$ cat config.mk
export PLATFORM = ihp-sg13g2
export DESIGN_NAME = uart_tx_framer
export DESIGN_NICKNAME = d
export VERILOG_FILES = /design/src/rtl/uart_tx_framer.sv
export SDC_FILE = /design/constraint.sdc
export NUM_CORES = 1
export LEC_CHECK = 0
export BUFFER_PORTS_ARGS = -buffer_cell sg13g2_buf_2
export CORE_MARGIN = 17
export CORE_UTILIZATION = 35
export CTS_CLUSTER_SIZE = 5
export DETAILED_ROUTE_END_ITERATION = 10
export GPL_ROUTABILITY_DRIVEN = 0
export PLACE_DENSITY = 0.59
export SYNTH_ARGS = -nofsm -noshare
export SYNTH_HDL_FRONTEND = slang
export SYNTH_SLANG_ARGS = --single-unit
$ cat constraint.sdc
create_clock -name CLK -period 1.5 [get_ports CLK]
set_clock_uncertainty 0.2 [all_clocks]
set_input_delay 0.225 -clock CLK [delete_from_list [all_inputs] [get_ports CLK]]
set_output_delay 0.225 -clock CLK [all_outputs]
set_load 0.1 [all_outputs]
$ cat src/rtl/uart_tx_framer.sv
// ============================================================================
// uart_tx_framer : UART transmit framer (serializer, parity, frame FSM, line)
// Revision       : 1.0
// ============================================================================
`default_nettype none

module uart_tx_framer #(
  parameter int DATA_WIDTH = 8,
  parameter int STOP_BITS  = 1
) (
  input  logic                  CLK,
  input  logic                  RST,
  input  logic                  TICK,
  input  logic [DATA_WIDTH-1:0] P_DATA,
  input  logic                  DATA_VALID,
  input  logic                  PAR_EN,
  input  logic                  PAR_TYP,
  output logic                  TX_OUT,
  output logic                  BUSY,
  output logic                  DONE
);

  localparam int CW = $clog2(DATA_WIDTH + 1);

  localparam logic [2:0] S_IDLE      = 3'd0;
  localparam logic [2:0] S_WAIT_TICK = 3'd1;
  localparam logic [2:0] S_START     = 3'd2;
  localparam logic [2:0] S_DATA      = 3'd3;
  localparam logic [2:0] S_PARITY    = 3'd4;
  localparam logic [2:0] S_STOP      = 3'd5;

  localparam logic [CW-1:0] c_LAST_DATA = CW'(DATA_WIDTH - 1);
  localparam logic [CW-1:0] c_LAST_STOP = CW'(STOP_BITS - 1);

  generate
    if (DATA_WIDTH < 5 || DATA_WIDTH > 9 || (STOP_BITS != 1 && STOP_BITS != 2)) begin : g_bad_param
      $error("uart_tx_framer: DATA_WIDTH must be 5..9 and STOP_BITS 1 or 2");
    end
  endgenerate

  logic [2:0]            state_q, state_d;
  logic [CW-1:0]         cnt_q, cnt_d;
  logic [DATA_WIDTH-1:0] shift_q, shift_d;
  logic                  par_bit_q, par_bit_d;
  logic                  par_en_q, par_en_d;
  logic                  tx_q, tx_d;
  logic                  done_q, done_d;

  // State and datapath registers
  always_ff @(posedge CLK or negedge RST) begin
    if (!RST) begin
      state_q   <= S_IDLE;
      cnt_q     <= '0;
      shift_q   <= '0;
      par_bit_q <= 1'b0;
      par_en_q  <= 1'b0;
      tx_q      <= 1'b1;
      done_q    <= 1'b0;
    end else begin
      state_q   <= state_d;
      cnt_q     <= cnt_d;
      shift_q   <= shift_d;
      par_bit_q <= par_bit_d;
      par_en_q  <= par_en_d;
      tx_q      <= tx_d;
      done_q    <= done_d;
    end
  end

  // Next-state logic
  always_comb begin
    state_d = state_q;
    case (state_q)
      S_IDLE:      if (DATA_VALID) state_d = S_WAIT_TICK;
      S_WAIT_TICK: if (TICK) state_d = S_START;
      S_START:     if (TICK) state_d = S_DATA;
      S_DATA:      if (TICK && cnt_q == c_LAST_DATA) state_d = par_en_q ? S_PARITY : S_STOP;
      S_PARITY:    if (TICK) state_d = S_STOP;
      S_STOP:      if (TICK && cnt_q == c_LAST_STOP) state_d = S_IDLE;
      default:     state_d = S_IDLE;
    endcase
  end

  // Output/datapath logic: the state being entered names the bit now driven
  always_comb begin
    tx_d      = tx_q;
    done_d    = 1'b0;
    shift_d   = shift_q;
    par_bit_d = par_bit_q;
    par_en_d  = par_en_q;
    cnt_d     = cnt_q;
    BUSY      = (state_q != S_IDLE);

    if (state_q == S_IDLE && DATA_VALID) begin
      shift_d   = P_DATA;
      par_bit_d = (^P_DATA) ^ PAR_TYP;
      par_en_d  = PAR_EN;
    end

    if (TICK && state_q != S_IDLE) begin
      case (state_d)
        S_START:  tx_d = 1'b0;
        S_DATA: begin
          tx_d    = shift_q[0];
          shift_d = shift_q >> 1;
        end
        S_PARITY: tx_d = par_bit_q;
        S_STOP:   tx_d = 1'b1;
        S_IDLE: begin
          tx_d   = 1'b1;
          done_d = 1'b1;
        end
        default:  tx_d = 1'b1;
      endcase
    end

    if (state_d != state_q) begin
      cnt_d = '0;
    end else if (TICK && (state_q == S_DATA || state_q == S_STOP)) begin
      cnt_d = cnt_q + 1'b1;
    end
  end

  assign TX_OUT = tx_q;
  assign DONE   = done_q;

endmodule

`default_nettype wire

**Yosys cells after proc, flatten, opt, wreduce, memory -nomap -nowiden**

Cells that the tools add are included.

- Memories: 0
- Bits in writable memories: 0
- Register bits: 19
- Input port bits: 14
- Bits in read-only memories: 0
- Latch bits: 0

- $mul: 0
- Bitwise logic cells: 1
- Shifts and indexed selects: 0
- Divide/modulo/power cells: 0
- $lt $le $gt $ge: 0
- Mux-type cells: 16
- Equality and inequality tests: 10
- Add/subtract/negate cells: 1
- Reduce and logical (&&, ||, !) cells: 12

Operator list:

| kind | count |
|---|---|
| 2-to-1 mux 8 bit | 3 |
| 2-to-1 mux 3 bit | 6 |
| case mux 3 bit (6 select lines) | 1 |
| == test 3 x 2 -> 1 bit (second input constant) | 4 |
| == test 3 bit (second input constant) | 3 |
| 2-to-1 mux 4 bit | 2 |
| XOR reduction 8 bit | 1 |
| logical NOT 3 bit | 2 |
| logical AND 1 bit | 5 |
| adder 4 x 1 -> 4 bit (second input constant) | 1 |
| == test 4 x 3 -> 1 bit (second input constant) | 1 |
| logical NOT 4 bit | 1 |
| == test 3 x 1 -> 1 bit (second input constant) | 1 |
| 2-to-1 mux 1 bit | 3 |
| inequality test 3 bit | 1 |
| case mux 1 bit (3 select lines) | 1 |
| nonzero test 3 bit | 1 |
| nonzero test 2 bit | 1 |
| logical OR 1 bit | 1 |
| XOR 1 bit | 1 |

**Logic depth before layout (Yosys ltp)**

Gate-level depths: netlist of the first run.

- Depth after elaboration: 7
- Mapped depth: 7
- Depth with buffers taken out: 5

**Worst setup path before layout of the first run**

No wires, ideal clock.

- Path kind: flip-flop to flip-flop
- Start: register state_q[2]
- End: register shift_q[0]
- Data required time: 1.178 ns
- Arrival: 1.056 ns
- Buffers on the path: 1
- Cell stages (with the launch flop): 7
- Setup slack: 0.122 ns
- Cell sequence: dfrbpq_1 -> xor2_1 -> a22oi_1 -> or2_1 -> a221oi_1 -> buf_4 -> mux2_1

- Longest elaborated chain between the ends: 5

RTL lines:

| element | RTL line | source |
|---|---|---|
| from (decl) | 41 | `logic [2:0] state_q, state_d;` |
| from (signal assigned) | 60 | `state_q <= state_d;` |
| == test 3 bit, or another cell as far along | 73 | `case (state_q)` |
| case mux 3 bit (6 select lines) or logical AND 1 bit (tied branches) | 73, 94 |  |
| == test 3 x 2 -> 1 bit or 2-to-1 mux 8 bit (tied branches) | 101, 94 |  |
| 2-to-1 mux 8 bit | 101 | `case (state_d)` |
| 2-to-1 mux 8 bit * | 100 | `if (TICK && state_q != S_IDLE) begin` |
| to (signal assigned) | 62 | `shift_q <= shift_d;` |
| to (decl) | 43 | `logic [DATA_WIDTH-1:0] shift_q, shift_d;` |

Mark *: on every way between the ends. The rest lies on a longest branch, timed or not.
A chain may end at the register's enable or synchronous reset.

**Worst setup path in the final report of the first run**

- Start: register state_q[2]
- End: register shift_q[2]

Same word-level chain as after synthesis.

==> results_dict.tcl, run 1 <==
set metrics [dict create \
    wl_metal3_um 1520 \
    crit_path_end "shift_q[2]" \
    worst_pin_slew_ns 0.2446 \
    finalSetupViolCount 0 \
    die_y_um 110.0 \
    hold_class "in -> reg" \
    critPathMaxFanout 8 \
    grt_pass1_vias 859 \
    cts_hold_buf 0 \
    fin_setup_tns_ns 0 \
    cts_num_sinks 19 \
    ys_warn_count 1 \
    cts_resized 0 \
    worst_slack_ns 0.09369 \
    cp.required_ns 1.37 \
    fillers 335 \
    netlist_area_um2 2021 \
    pwr-share-comb 0.303 \
    io_pins 17 \
    place_ws_ns -0.005576 \
    vias 873 \
    power_switching_share 0.2538 \
    grt_max_degree 9 \
    ys.flop_type "dfrbpq_1" \
    drt_first_pass_iters 4 \
    tapCellCount 0 \
    area_growth_pct 12.57 \
    reg2reg_depth 6 \
    critPathSlowestCell "dfrbpq_2" \
    switchingPower_mw 0.4258 \
    cp_cell_sequence "xor2_1 -> a22oi_1 -> or2_1 -> a221oi_1 -> buf_4 -> mux2_1" \
    pwr-share-seq 0.558 \
    synth_xor_area_frac 0.09336 \
    grt_pass1_wl_um 5184 \
    cp-end-kind "register" \
    start_util 0.3734 \
    hold_viol 0 \
    drive_above_1_share 0.1748 \
    nNetsFinal 158 \
    yosysSeqAreaShare 0.4605 \
    cts_root_buf "buf_4" \
    max_cap_viol_count 0 \
    drt_iter0_drc 58 \
    highest_layer "Metal4" \
    path_class "reg -> reg" \
    synthMuxAreaShare 0.1347 \
    path_delay_family "compound AO/OA/AOI/OAI gates" \
    dieArea_um2 12100 \
    cpPeakStageDelay_ns 0.23 \
    outcome "finished clean" \
    finalPower_mw 1.678 \
    period_minus_slack_ns 1.406 \
    io_buffers 16 \
    fp.coreArea_um2 5412 \
    synth.distinct_cells 24 \
    cts_tree "built" \
    drt-wirelength-per-cell_um 22.73 \
    clock_path_buffers 2 \
    place_hpwl_um 2581 \
    worst_r2r_endpoint "shift_q[2]" \
    yosys.area_share.simple 0.1652 \
    numCtsBuffers 5 \
    clkPwrFrac 0.139 \
    postCtsSetupBuffers 0 \
    avgViaCountPerCell 6.105 \
    slew_headroom 0.9024 \
    postSynthNetCount 129 \
    grt_remaining_overflow 0 \
    max_freq_ghz 0.7111 \
    path_depth 6 \
    syn_inst 115 \
    syn-mean-instance-area_um2 17.58 \
    fp-row-count 19 \
    p_int_mw 1.252 \
    die_x_um 110.0 \
    drtAntennaViolNets 0 \
    synth_compound_area_frac 0.1023 \
    drv_fanout 0 \
    clk_latency_ns 0.18 \
    ys_ff_latch 19 \
    rsz0062_at_grt "no" \
    antennaDiodeCount 0 \
    finalCritPeriodShare 0.9375 \
    clkSlewWorstSetupHoldPaths_ns 0.04 \
    peakVddDrop_mv 4.597 \
    critPathBufInv 1 \
    drt-total-wl_um 3251 \
    timing.critical_path.from "state_q[2]" \
    drt-metal2-wl_um 1622 \
    finalMaxSlewViolations 0 \
    timing.rr.start "state_q[2]" \
    grt_usage 0.03964 \
    wl_metal4_um 108 \
    synth_comb_area_leader "simple AND/OR/NAND/NOR gates" \
    start_kind "register" \
    drc_errors 0 \
    r2r_slack_ns 0.09 \
    htree_levels 2 \
    cellLeakagePower_nw 206.6 \
    arrival_ns 1.28 \
    antenna_found_initial 0 \
    p_per_area_nw_per_um2 737.4 \
]
[cell usage after synthesis (3+ instances only)]
cell,instances,share of area
xnor2_1,9,0.065
a21oi_1,8,0.036
nor3_1,3,0.013
nor2_1,4,0.014
nand2b_1,7,0.031
nand2_1,8,0.029
xor2_1,4,0.029
inv_1,5,0.013
dfrbpq_1,19,0.46
a22oi_1,3,0.016
nor2b_1,3,0.013
nand3_1,3,0.013
o21ai_1,5,0.022
mux2_1,15,0.13
and2_1,4,0.018
a221oi_1,3,0.022
[metrics by stage]
| stage | area (um2) | util | cells | hold slack, ns |
|---|---|---|---|---|
| 3_3_place_gp | 2188 | 0.4043 | 137 | 0.08637 |
| 6_report | 2275 | 0.4204 | 143 | 0.02890 |
| 2_1_floorplan | 2021 | - | 115 | 0.06569 |
| 3_5_place_dp | 2188 | 0.4043 | 137 | 0.08589 |
| 4_1_cts | 2266 | 0.4187 | 143 | 0.02125 |
| 5_1_grt | 2275 | 0.4204 | 143 | 0.01157 |
[kinds of logic (layout without fill, tap and decap cells)]
logic type / after synthesis / in the layout
DFF: 19 / 19
muxes: 15 / 15
buffers and inverters: 10 / 38
xor gates and xnor gates: 13 / 13
AOI/OAI and AO/OA: 20 / 20
and+or+nand+nor: 38 / 38
[worst reg2reg max path, delay by kind of cell (launching register included)]
| kind | cells | stage delay, ns |
|---|---|---|
| AO/OA/AOI/OAI | 2 | 0.25 |
| XOR/XNOR | 1 | 0.15 |
| multiplexers | 1 | 0.17 |
| buffers and inverters | 1 | 0.17 |
| AND/OR/NAND/NOR | 1 | 0.14 |
| flip-flops | 1 | 0.23 |
[layout make-up]
type / instances / area (um2) / share of cell area
multi-input combinational: 86 / 1002 / 0.4402
clock buffer: 5 / 72.58 / 0.03190
sequential: 19 / 934.4 / 0.4107
clock inverter: 1 / 5.443 / 0.002392
inverter: 5 / 27.22 / 0.01196
timing repair buffer: 27 / 234.1 / 0.1029
[sequential cells by signal (all words and copies together), names as in the netlist]
register   cells
shift_q        8
TX_OUT         1
DONE           1
par_en_q       1
state_q        3
cnt_q          4
par_bit_q      1
[worst min path at each step]
| stage | startpoint | to | slack (ns) | depth (start not counted) |
|---|---|---|---|---|
| floorplan | TX_OUT | TX_OUT | 0.07 | 2 |
| global placement | TX_OUT | TX_OUT | 0.09 | 2 |
| detailed placement | TX_OUT | TX_OUT | 0.09 | 2 |
| CTS | PAR_EN | par_en_q | 0.02 | 2 |
| global route | PAR_EN | par_en_q | 0.01 | 2 |
| finish | PAR_EN | par_en_q | 0.03 | 2 |
[power by group through the flow]
stage,registers (mW),clock network (mW),logic (mW)
finish,0.936,0.234,0.508
global route,0.950,0.263,0.559
CTS,0.937,0.241,0.501
detailed placement,0.946,0,0.497
global placement,0.941,0,0.494
floorplan,0.924,0,0.412
[metal layers]
| layer | vias to the layer above | global-route usage |
|---|---|---|
| Metal1 | 470 | - |
| Metal5 | - | 0 |
| Metal4 | 0 | 0 |
| Metal3 | 26 | 0.06450 |
| Metal2 | 377 | 0.09833 |
[layout by cell type, fill, tap and decap left out]
cell type / n
a21o_1: 1
a21oi_1: 8
a221oi_1: 3
a22oi_1: 3
and2_1: 4
and3_1: 2
buf_1: 9
buf_2: 17
buf_4: 6
dfrbpq_1: 17
dfrbpq_2: 2
inv_1: 6
mux2_1: 15
nand2_1: 8
nand2b_1: 7
nand3_1: 3
nand4_1: 2
nor2_1: 4
nor2b_1: 3
nor3_1: 3
o21ai_1: 5
or2_1: 2
xnor2_1: 9
xor2_1: 4
Power figures use the tool's default switching activity.
==> inputs of run 2 (changes only) <==
==> constraint.sdc (replaced) <==
create_clock -name CLK -period 1.3 [get_ports CLK]
set_clock_uncertainty 0.2 [all_clocks]
set_input_delay 0.195 -clock CLK [delete_from_list [all_inputs] [get_ports CLK]]
set_output_delay 0.195 -clock CLK [all_outputs]
set_load 0.1 [all_outputs]
==> run 2 against run 1 <==
The run now ends with negative setup slack unresolved. Utilization up 6.2 points. Critical path type is now reg -> out. Register-to-register slack worse by 0.15 ns. Sequential power up 15%. Non-clock buffer count up 28. Global-route usage up 0.45 points. Final cell count up 20%. Final area up 15%. Clock power up 16%. Hold slack worse by 0.020 ns. Sequential share of layout area down 5.1 points. Setup slack worse by 0.16 ns. Wire length up 12%.
==> results_dict.tcl, run 2 (synthesized netlist as in run 1, its figures left out) <==
set metrics [dict create \
    outcome "complete, but fails checks" \
    violations "negative setup slack" \
    cellLeakagePower_nw 188.4 \
    place_hpwl_um 2729 \
    start_util 0.3734 \
    drc_errors 0 \
    clkSlewWorstSetupHoldPaths_ns 0.04 \
    arrival_ns 0.97 \
    largest_reg_flops 8 \
    vias 969 \
    p_int_mw 1.565 \
    nNetsFinal 186 \
    drt-total-wl_um 3651 \
    antenna_found_initial 0 \
    io_pins 17 \
    p_per_area_nw_per_um2 809.9 \
    slew_headroom 0.9120 \
    numCtsBuffers 5 \
    top_regs "shift_q (8), cnt_q (4), state_q (3)" \
    max_freq_ghz 0.7324 \
    regMostFlops "shift_q" \
    pwr-share-comb 0.362 \
    power_switching_share 0.2605 \
    grt_pass1_wl_um 5709 \
    hold_class "in -> async" \
    grt_remaining_overflow 0 \
    cp-end-kind "output port" \
    hold_viol 0 \
    pwr-share-seq 0.510 \
    finalCritPeriodShare 1.050 \
    grt_usage 0.04416 \
    whs_ns 0.008754 \
    avgViaCountPerCell 5.667 \
    drt_first_pass_iters 4 \
    drt-metal2-wl_um 1979 \
    critPathMaxFanout 5 \
    cts_root_buf "buf_4" \
    place_ws_ns -0.1103 \
    drtAntennaViolNets 0 \
    drv_fanout 0 \
    peakVddDrop_mv 5.935 \
    cts_num_sinks 19 \
    fillers 329 \
    final_area_um2 2613 \
    cp.required_ns 0.90 \
    dpl-instance-area_um2 2373 \
    drt_iter0_drc 52 \
    drive_above_1_share 0.2982 \
    worst_slack_ns -0.06533 \
    htree_levels 2 \
    wl_metal4_um 29 \
    io_buffers 16 \
    final_common_cell "buf_1" \
    grt_pass1_vias 996 \
    period_minus_slack_ns 1.365 \
    finalMaxSlewViolations 0 \
    fp-row-count 19 \
    fin_setup_tns_ns -0.4643 \
    grt_max_degree 9 \
    max_cap_viol_count 0 \
    dieArea_um2 12100 \
    drt-wirelength-per-cell_um 21.35 \
    cts_tree "built" \
    finalSetupViolCount 9 \
    finalPower_mw 2.116 \
    rsz0062_at_grt "yes" \
    start_kind "register" \
    final_cell_mix "27 x buf_1, 22 x buf_2, 15 x mux2_1" \
    fp.coreArea_um2 5412 \
    path_class "reg -> out" \
    tapCellCount 0 \
    antennaDiodeCount 0 \
    area_growth_pct 29.26 \
    die_x_um 110.0 \
    switchingPower_mw 0.5513 \
    die_y_um 110.0 \
    wl_metal3_um 1642 \
    clk_latency_ns 0.19 \
    clock_path_buffers 2 \
    worst_pin_slew_ns 0.2206 \
    clkPwrFrac 0.128 \
]
==> run 2: changes by cell type in the layout (fill, tap and decap cells not counted), moves of 3 or more <==
cell | before | now
buf_1 | 9 | 27
nor2b_2 | 0 | 3
dfrbpq_1 | 17 | 14
dfrbpq_2 | 2 | 5
a21oi_2 | 0 | 5
nor2b_1 | 3 | 0
buf_2 | 17 | 22
a21oi_1 | 8 | 3
==> run 2: routing by layer <==
metal,GRT usage,share of wire
Metal2,0.1079,0.54
Metal3,0.07308,0.45
Metal4,0,0.0079
Metal5,0,0
==> run 2: worst max-delay path, cell delays in order, from the launching register on <==
cell and delay (ns):
dfrbpq_2 0.21, buf_1 0.09, buf_1 0.07, nor3_2 0.14, buf_1 0.11, inv_1 0.05
buf_8 0.11
==> run 2: power by group through the flow <==
stage	clock (mW)	sequential, mW	combinational (mW)
2_1_floorplan	0	1.07	0.475
3_3_place_gp	0	1.07	0.655
3_5_place_dp	0	1.07	0.670
4_1_cts	0.283	1.07	0.697
5_1_grt	0.308	1.10	0.837
6_report	0.271	1.08	0.766
==> run 2: area by class of cell <==
cell class | count | area, um2 | share of cell area
clock buffers | 5 | 72.58 | 0.02778
clock inverters | 1 | 5.443 | 0.002083
multi-input cells | 86 | 1065 | 0.4076
flip-flops and latches | 19 | 939.9 | 0.3597
repair buffers | 55 | 502.6 | 0.1924
inverters | 5 | 27.22 | 0.01042
==> run 2: worst paths after layout <==
kind	end	slack, ns	depth (start not counted)	from
worst max-delay path	BUSY	-0.07	6	state_q[1]
worst min-delay path	cnt_q[2]	0.009	1	RST
worst max register to register	shift_q[2]	-0.06	6	state_q[2]
worst min register to register	TX_OUT	0.09	2	TX_OUT
max in group asynchronous	shift_q[7]	0.60	2	RST
min in group CLK	shift_q[7]	0.02	3	P_DATA[7]
==> run 2: per-stage QoR <==
stage | instances | util
floorplan | 115 | -
global placement | 158 | 0.4385
detailed placement | 158 | 0.4385
CTS | 168 | 0.4653
global route | 171 | 0.4827
finish | 171 | 0.4827
==> run 2: timing repair <==
action,4_1_cts,5_1_grt
pin swaps,1,11
setup buffers,3,5
endpoints found under the setup margin,14,14
hold endpoints to repair,1,0
gates resized for setup,7,20
hold buffers,1,0
==> inputs of run 3 (changes only) <==
--- a/config.mk
+++ b/config.mk
@@ -6,12 +6,14 @@
 export NUM_CORES = 1
 export LEC_CHECK = 0
 export BUFFER_PORTS_ARGS = -buffer_cell sg13g2_buf_2
+export CELL_PAD_IN_SITES_DETAIL_PLACEMENT = 0
+export CELL_PAD_IN_SITES_GLOBAL_PLACEMENT = 1
 export CORE_MARGIN = 17
 export CORE_UTILIZATION = 35
 export CTS_CLUSTER_SIZE = 5
 export DETAILED_ROUTE_END_ITERATION = 10
 export GPL_ROUTABILITY_DRIVEN = 0
-export PLACE_DENSITY = 0.59
+export PLACE_DENSITY = 0.7
 export SYNTH_ARGS = -nofsm -noshare
 export SYNTH_HDL_FRONTEND = slang
 export SYNTH_SLANG_ARGS = --single-unit
==> run 3 against run 2 <==
Global-route usage up 0.14 points. Register-to-register slack worse by 0.11 ns. Sequential share of layout area fell by 0.52 points. Hold slack better by 0.0082 ns. Clock-buffer cell count unchanged. Clock power about the same. The flow still finishes with violations (negative setup slack). Highest routed layer unchanged. Critical path depth is 1 higher. Maximum frequency is 7.3% lower. Combinational power fell by 0.7%.
==> results_dict.tcl, run 3 (synthesized netlist as in run 1, its figures left out) <==
set metrics [dict create \
    antennaDiodeCount 0 \
    dieArea_um2 12100 \
    cts_root_buf "buf_4" \
    start_kind "register" \
    clock_path_buffers 2 \
    nNetsFinal 193 \
    drt_iter0_drc 111 \
    clkSlewWorstSetupHoldPaths_ns 0.04 \
    period_minus_slack_ns 1.472 \
    violations "negative setup slack" \
    cpPeakStageDelay_ns 0.22 \
    path_class "reg -> reg" \
    cp.required_ns 1.17 \
    start_util 0.3734 \
    max_cap_viol_count 0 \
    fp.coreArea_um2 5412 \
    power_switching_share 0.2646 \
    finalCritPeriodShare 1.132 \
    clkPwrFrac 0.128 \
    numCtsBuffers 5 \
    finalSetupViolCount 9 \
    worst_slack_ns -0.1721 \
    hold_viol 0 \
    grt_usage 0.04552 \
    top_regs "shift_q (8), cnt_q (4), state_q (3)" \
    largest_reg_flops 8 \
    vias 1014 \
    cp-end-kind "register" \
    peakVddDrop_mv 5.419 \
    finalMaxSlewViolations 0 \
    p_per_area_nw_per_um2 798.4 \
    wl_metal3_um 1575 \
    cellLeakagePower_nw 184.1 \
    drc_errors 0 \
    die_x_um 110.0 \
    grt_pass1_wl_um 5954 \
    fillers 333 \
    grt_pass1_vias 968 \
    post-route-util 0.4908 \
    drive_above_1_share 0.2809 \
    cp_cell_sequence "buf_1 -> nor2_1 -> a22oi_1 -> or2_1 -> a221oi_1 -> buf_4 -> mux2_1" \
    timing.rr.start "state_q[1]" \
    cts_num_sinks 19 \
    avgViaCountPerCell 5.697 \
    critPathMaxFanout 8 \
    fp-row-count 19 \
    regMostFlops "shift_q" \
    place_hpwl_um 2715 \
    critPathSlowestCell "dfrbpq_2" \
    drt_first_pass_iters 4 \
    io_buffers 16 \
    cts_tree "built" \
    htree_levels 2 \
    pwr-share-comb 0.359 \
    area_growth_pct 31.42 \
    hold_class "in -> async" \
    slew_headroom 0.9140 \
    grt_max_degree 9 \
    drt-total-wl_um 3881 \
    antenna_found_initial 0 \
    reg2reg_depth 7 \
    fin_setup_tns_ns -1.305 \
    drtAntennaViolNets 0 \
    die_y_um 110.0 \
    wl_metal4_um 187 \
    tapCellCount 0 \
    r2r_slack_ns -0.17 \
    worst_pin_slew_ns 0.2157 \
    drv_fanout 0 \
    drt-metal2-wl_um 2118 \
    switchingPower_mw 0.5610 \
    final_cell_mix "35 x buf_1, 22 x buf_2, 15 x mux2_1" \
    outcome "complete, but fails checks" \
    clk_latency_ns 0.19 \
    worst_r2r_endpoint "shift_q[4]" \
    pwr-share-seq 0.513 \
    final_common_cell "buf_1" \
    timing.critical_path.from "state_q[1]" \
    max_freq_ghz 0.6793 \
    io_pins 17 \
    rsz0062_at_grt "yes" \
    grt_remaining_overflow 0 \
    drt-wirelength-per-cell_um 21.80 \
    arrival_ns 1.34 \
    p_int_mw 1.559 \
]
## run 3: cell count changes in the layout (fill, tap and decap cells not counted)
cell,previous run,this run
nand2_1,7,8
nand2b_1,7,5
dfrbpq_1,14,13
a21oi_2,5,4
nand2b_2,0,2
nor2b_2,3,2
nand2_2,1,0
buf_4,8,7
a21oi_1,3,4
dfrbpq_2,5,6
nor2b_1,0,1
buf_1,27,35
## run 3: area by class of cell
cell class | instances | area [um2] | area share
clock inverters | 1 | 5.443 | 0.002049
repair buffers | 62 | 546.1 | 0.2056
clock buffers | 5 | 72.58 | 0.02732
flip-flops and latches | 19 | 941.7 | 0.3545
multi-input cells | 86 | 1063 | 0.4003
inverters | 5 | 27.22 | 0.01025
## run 3: metal layers
layer / global-route usage / vias up / part of all wire
Metal4: 0 / 0 / 0.048
Metal3: 0.06598 / 27 / 0.41
Metal1: - / 541 / -
Metal5: 0 / - / 0
Metal2: 0.1238 / 446 / 0.55
## run 3: worst max-delay path: cells and delay by family, from the launching register on
family | cells | cell delay [ns]
AOI/OAI and AO/OA | 2 | 0.27
buffers and inverters | 2 | 0.26
and+or+nand+nor | 2 | 0.24
DFF | 1 | 0.22
muxes | 1 | 0.17
## run 3: through the flow
step | std cells | power (mW) | area (um2) | hold slack [ns] | setup slack (ns)
finish | 178 | 2.121 | 2656 | 0.01692 | -0.1721
CTS | 174 | 2.068 | 2573 | 0.01274 | -0.06111
detailed placement | 161 | 1.747 | 2397 | 0.08723 | -0.1257
global route | 178 | 2.244 | 2656 | 0.005940 | -0.2457
global placement | 161 | 1.740 | 2397 | 0.08543 | -0.1063
floorplan | 115 | 1.541 | 2021 | 0.06569 | -0.07066
## run 3: power groups by stage
stage	Sequential, mW	Combinational [mW]	Clock (mW)
floorplan	1.07	0.475	0
global placement	1.08	0.665	0
detailed placement	1.08	0.669	0
CTS	1.09	0.703	0.279
global route	1.10	0.833	0.306
finish	1.09	0.761	0.271
## run 3: how the worst max path moves through the flow
stage                       to  cells past startpoint
floorplan           shift_q[0]                      7
global placement    shift_q[6]                      7
detailed placement  shift_q[1]                      7
CTS                 shift_q[6]                      6
global route        shift_q[4]                      7
finish              shift_q[4]                      7
## run 3: timing repair
item,CTS,global route
hold buffers,1,0
endpoints found under the hold margin,1,0
pin swaps,6,8
resized for setup,11,13
endpoints found under the setup margin,14,14
setup buffers,7,7
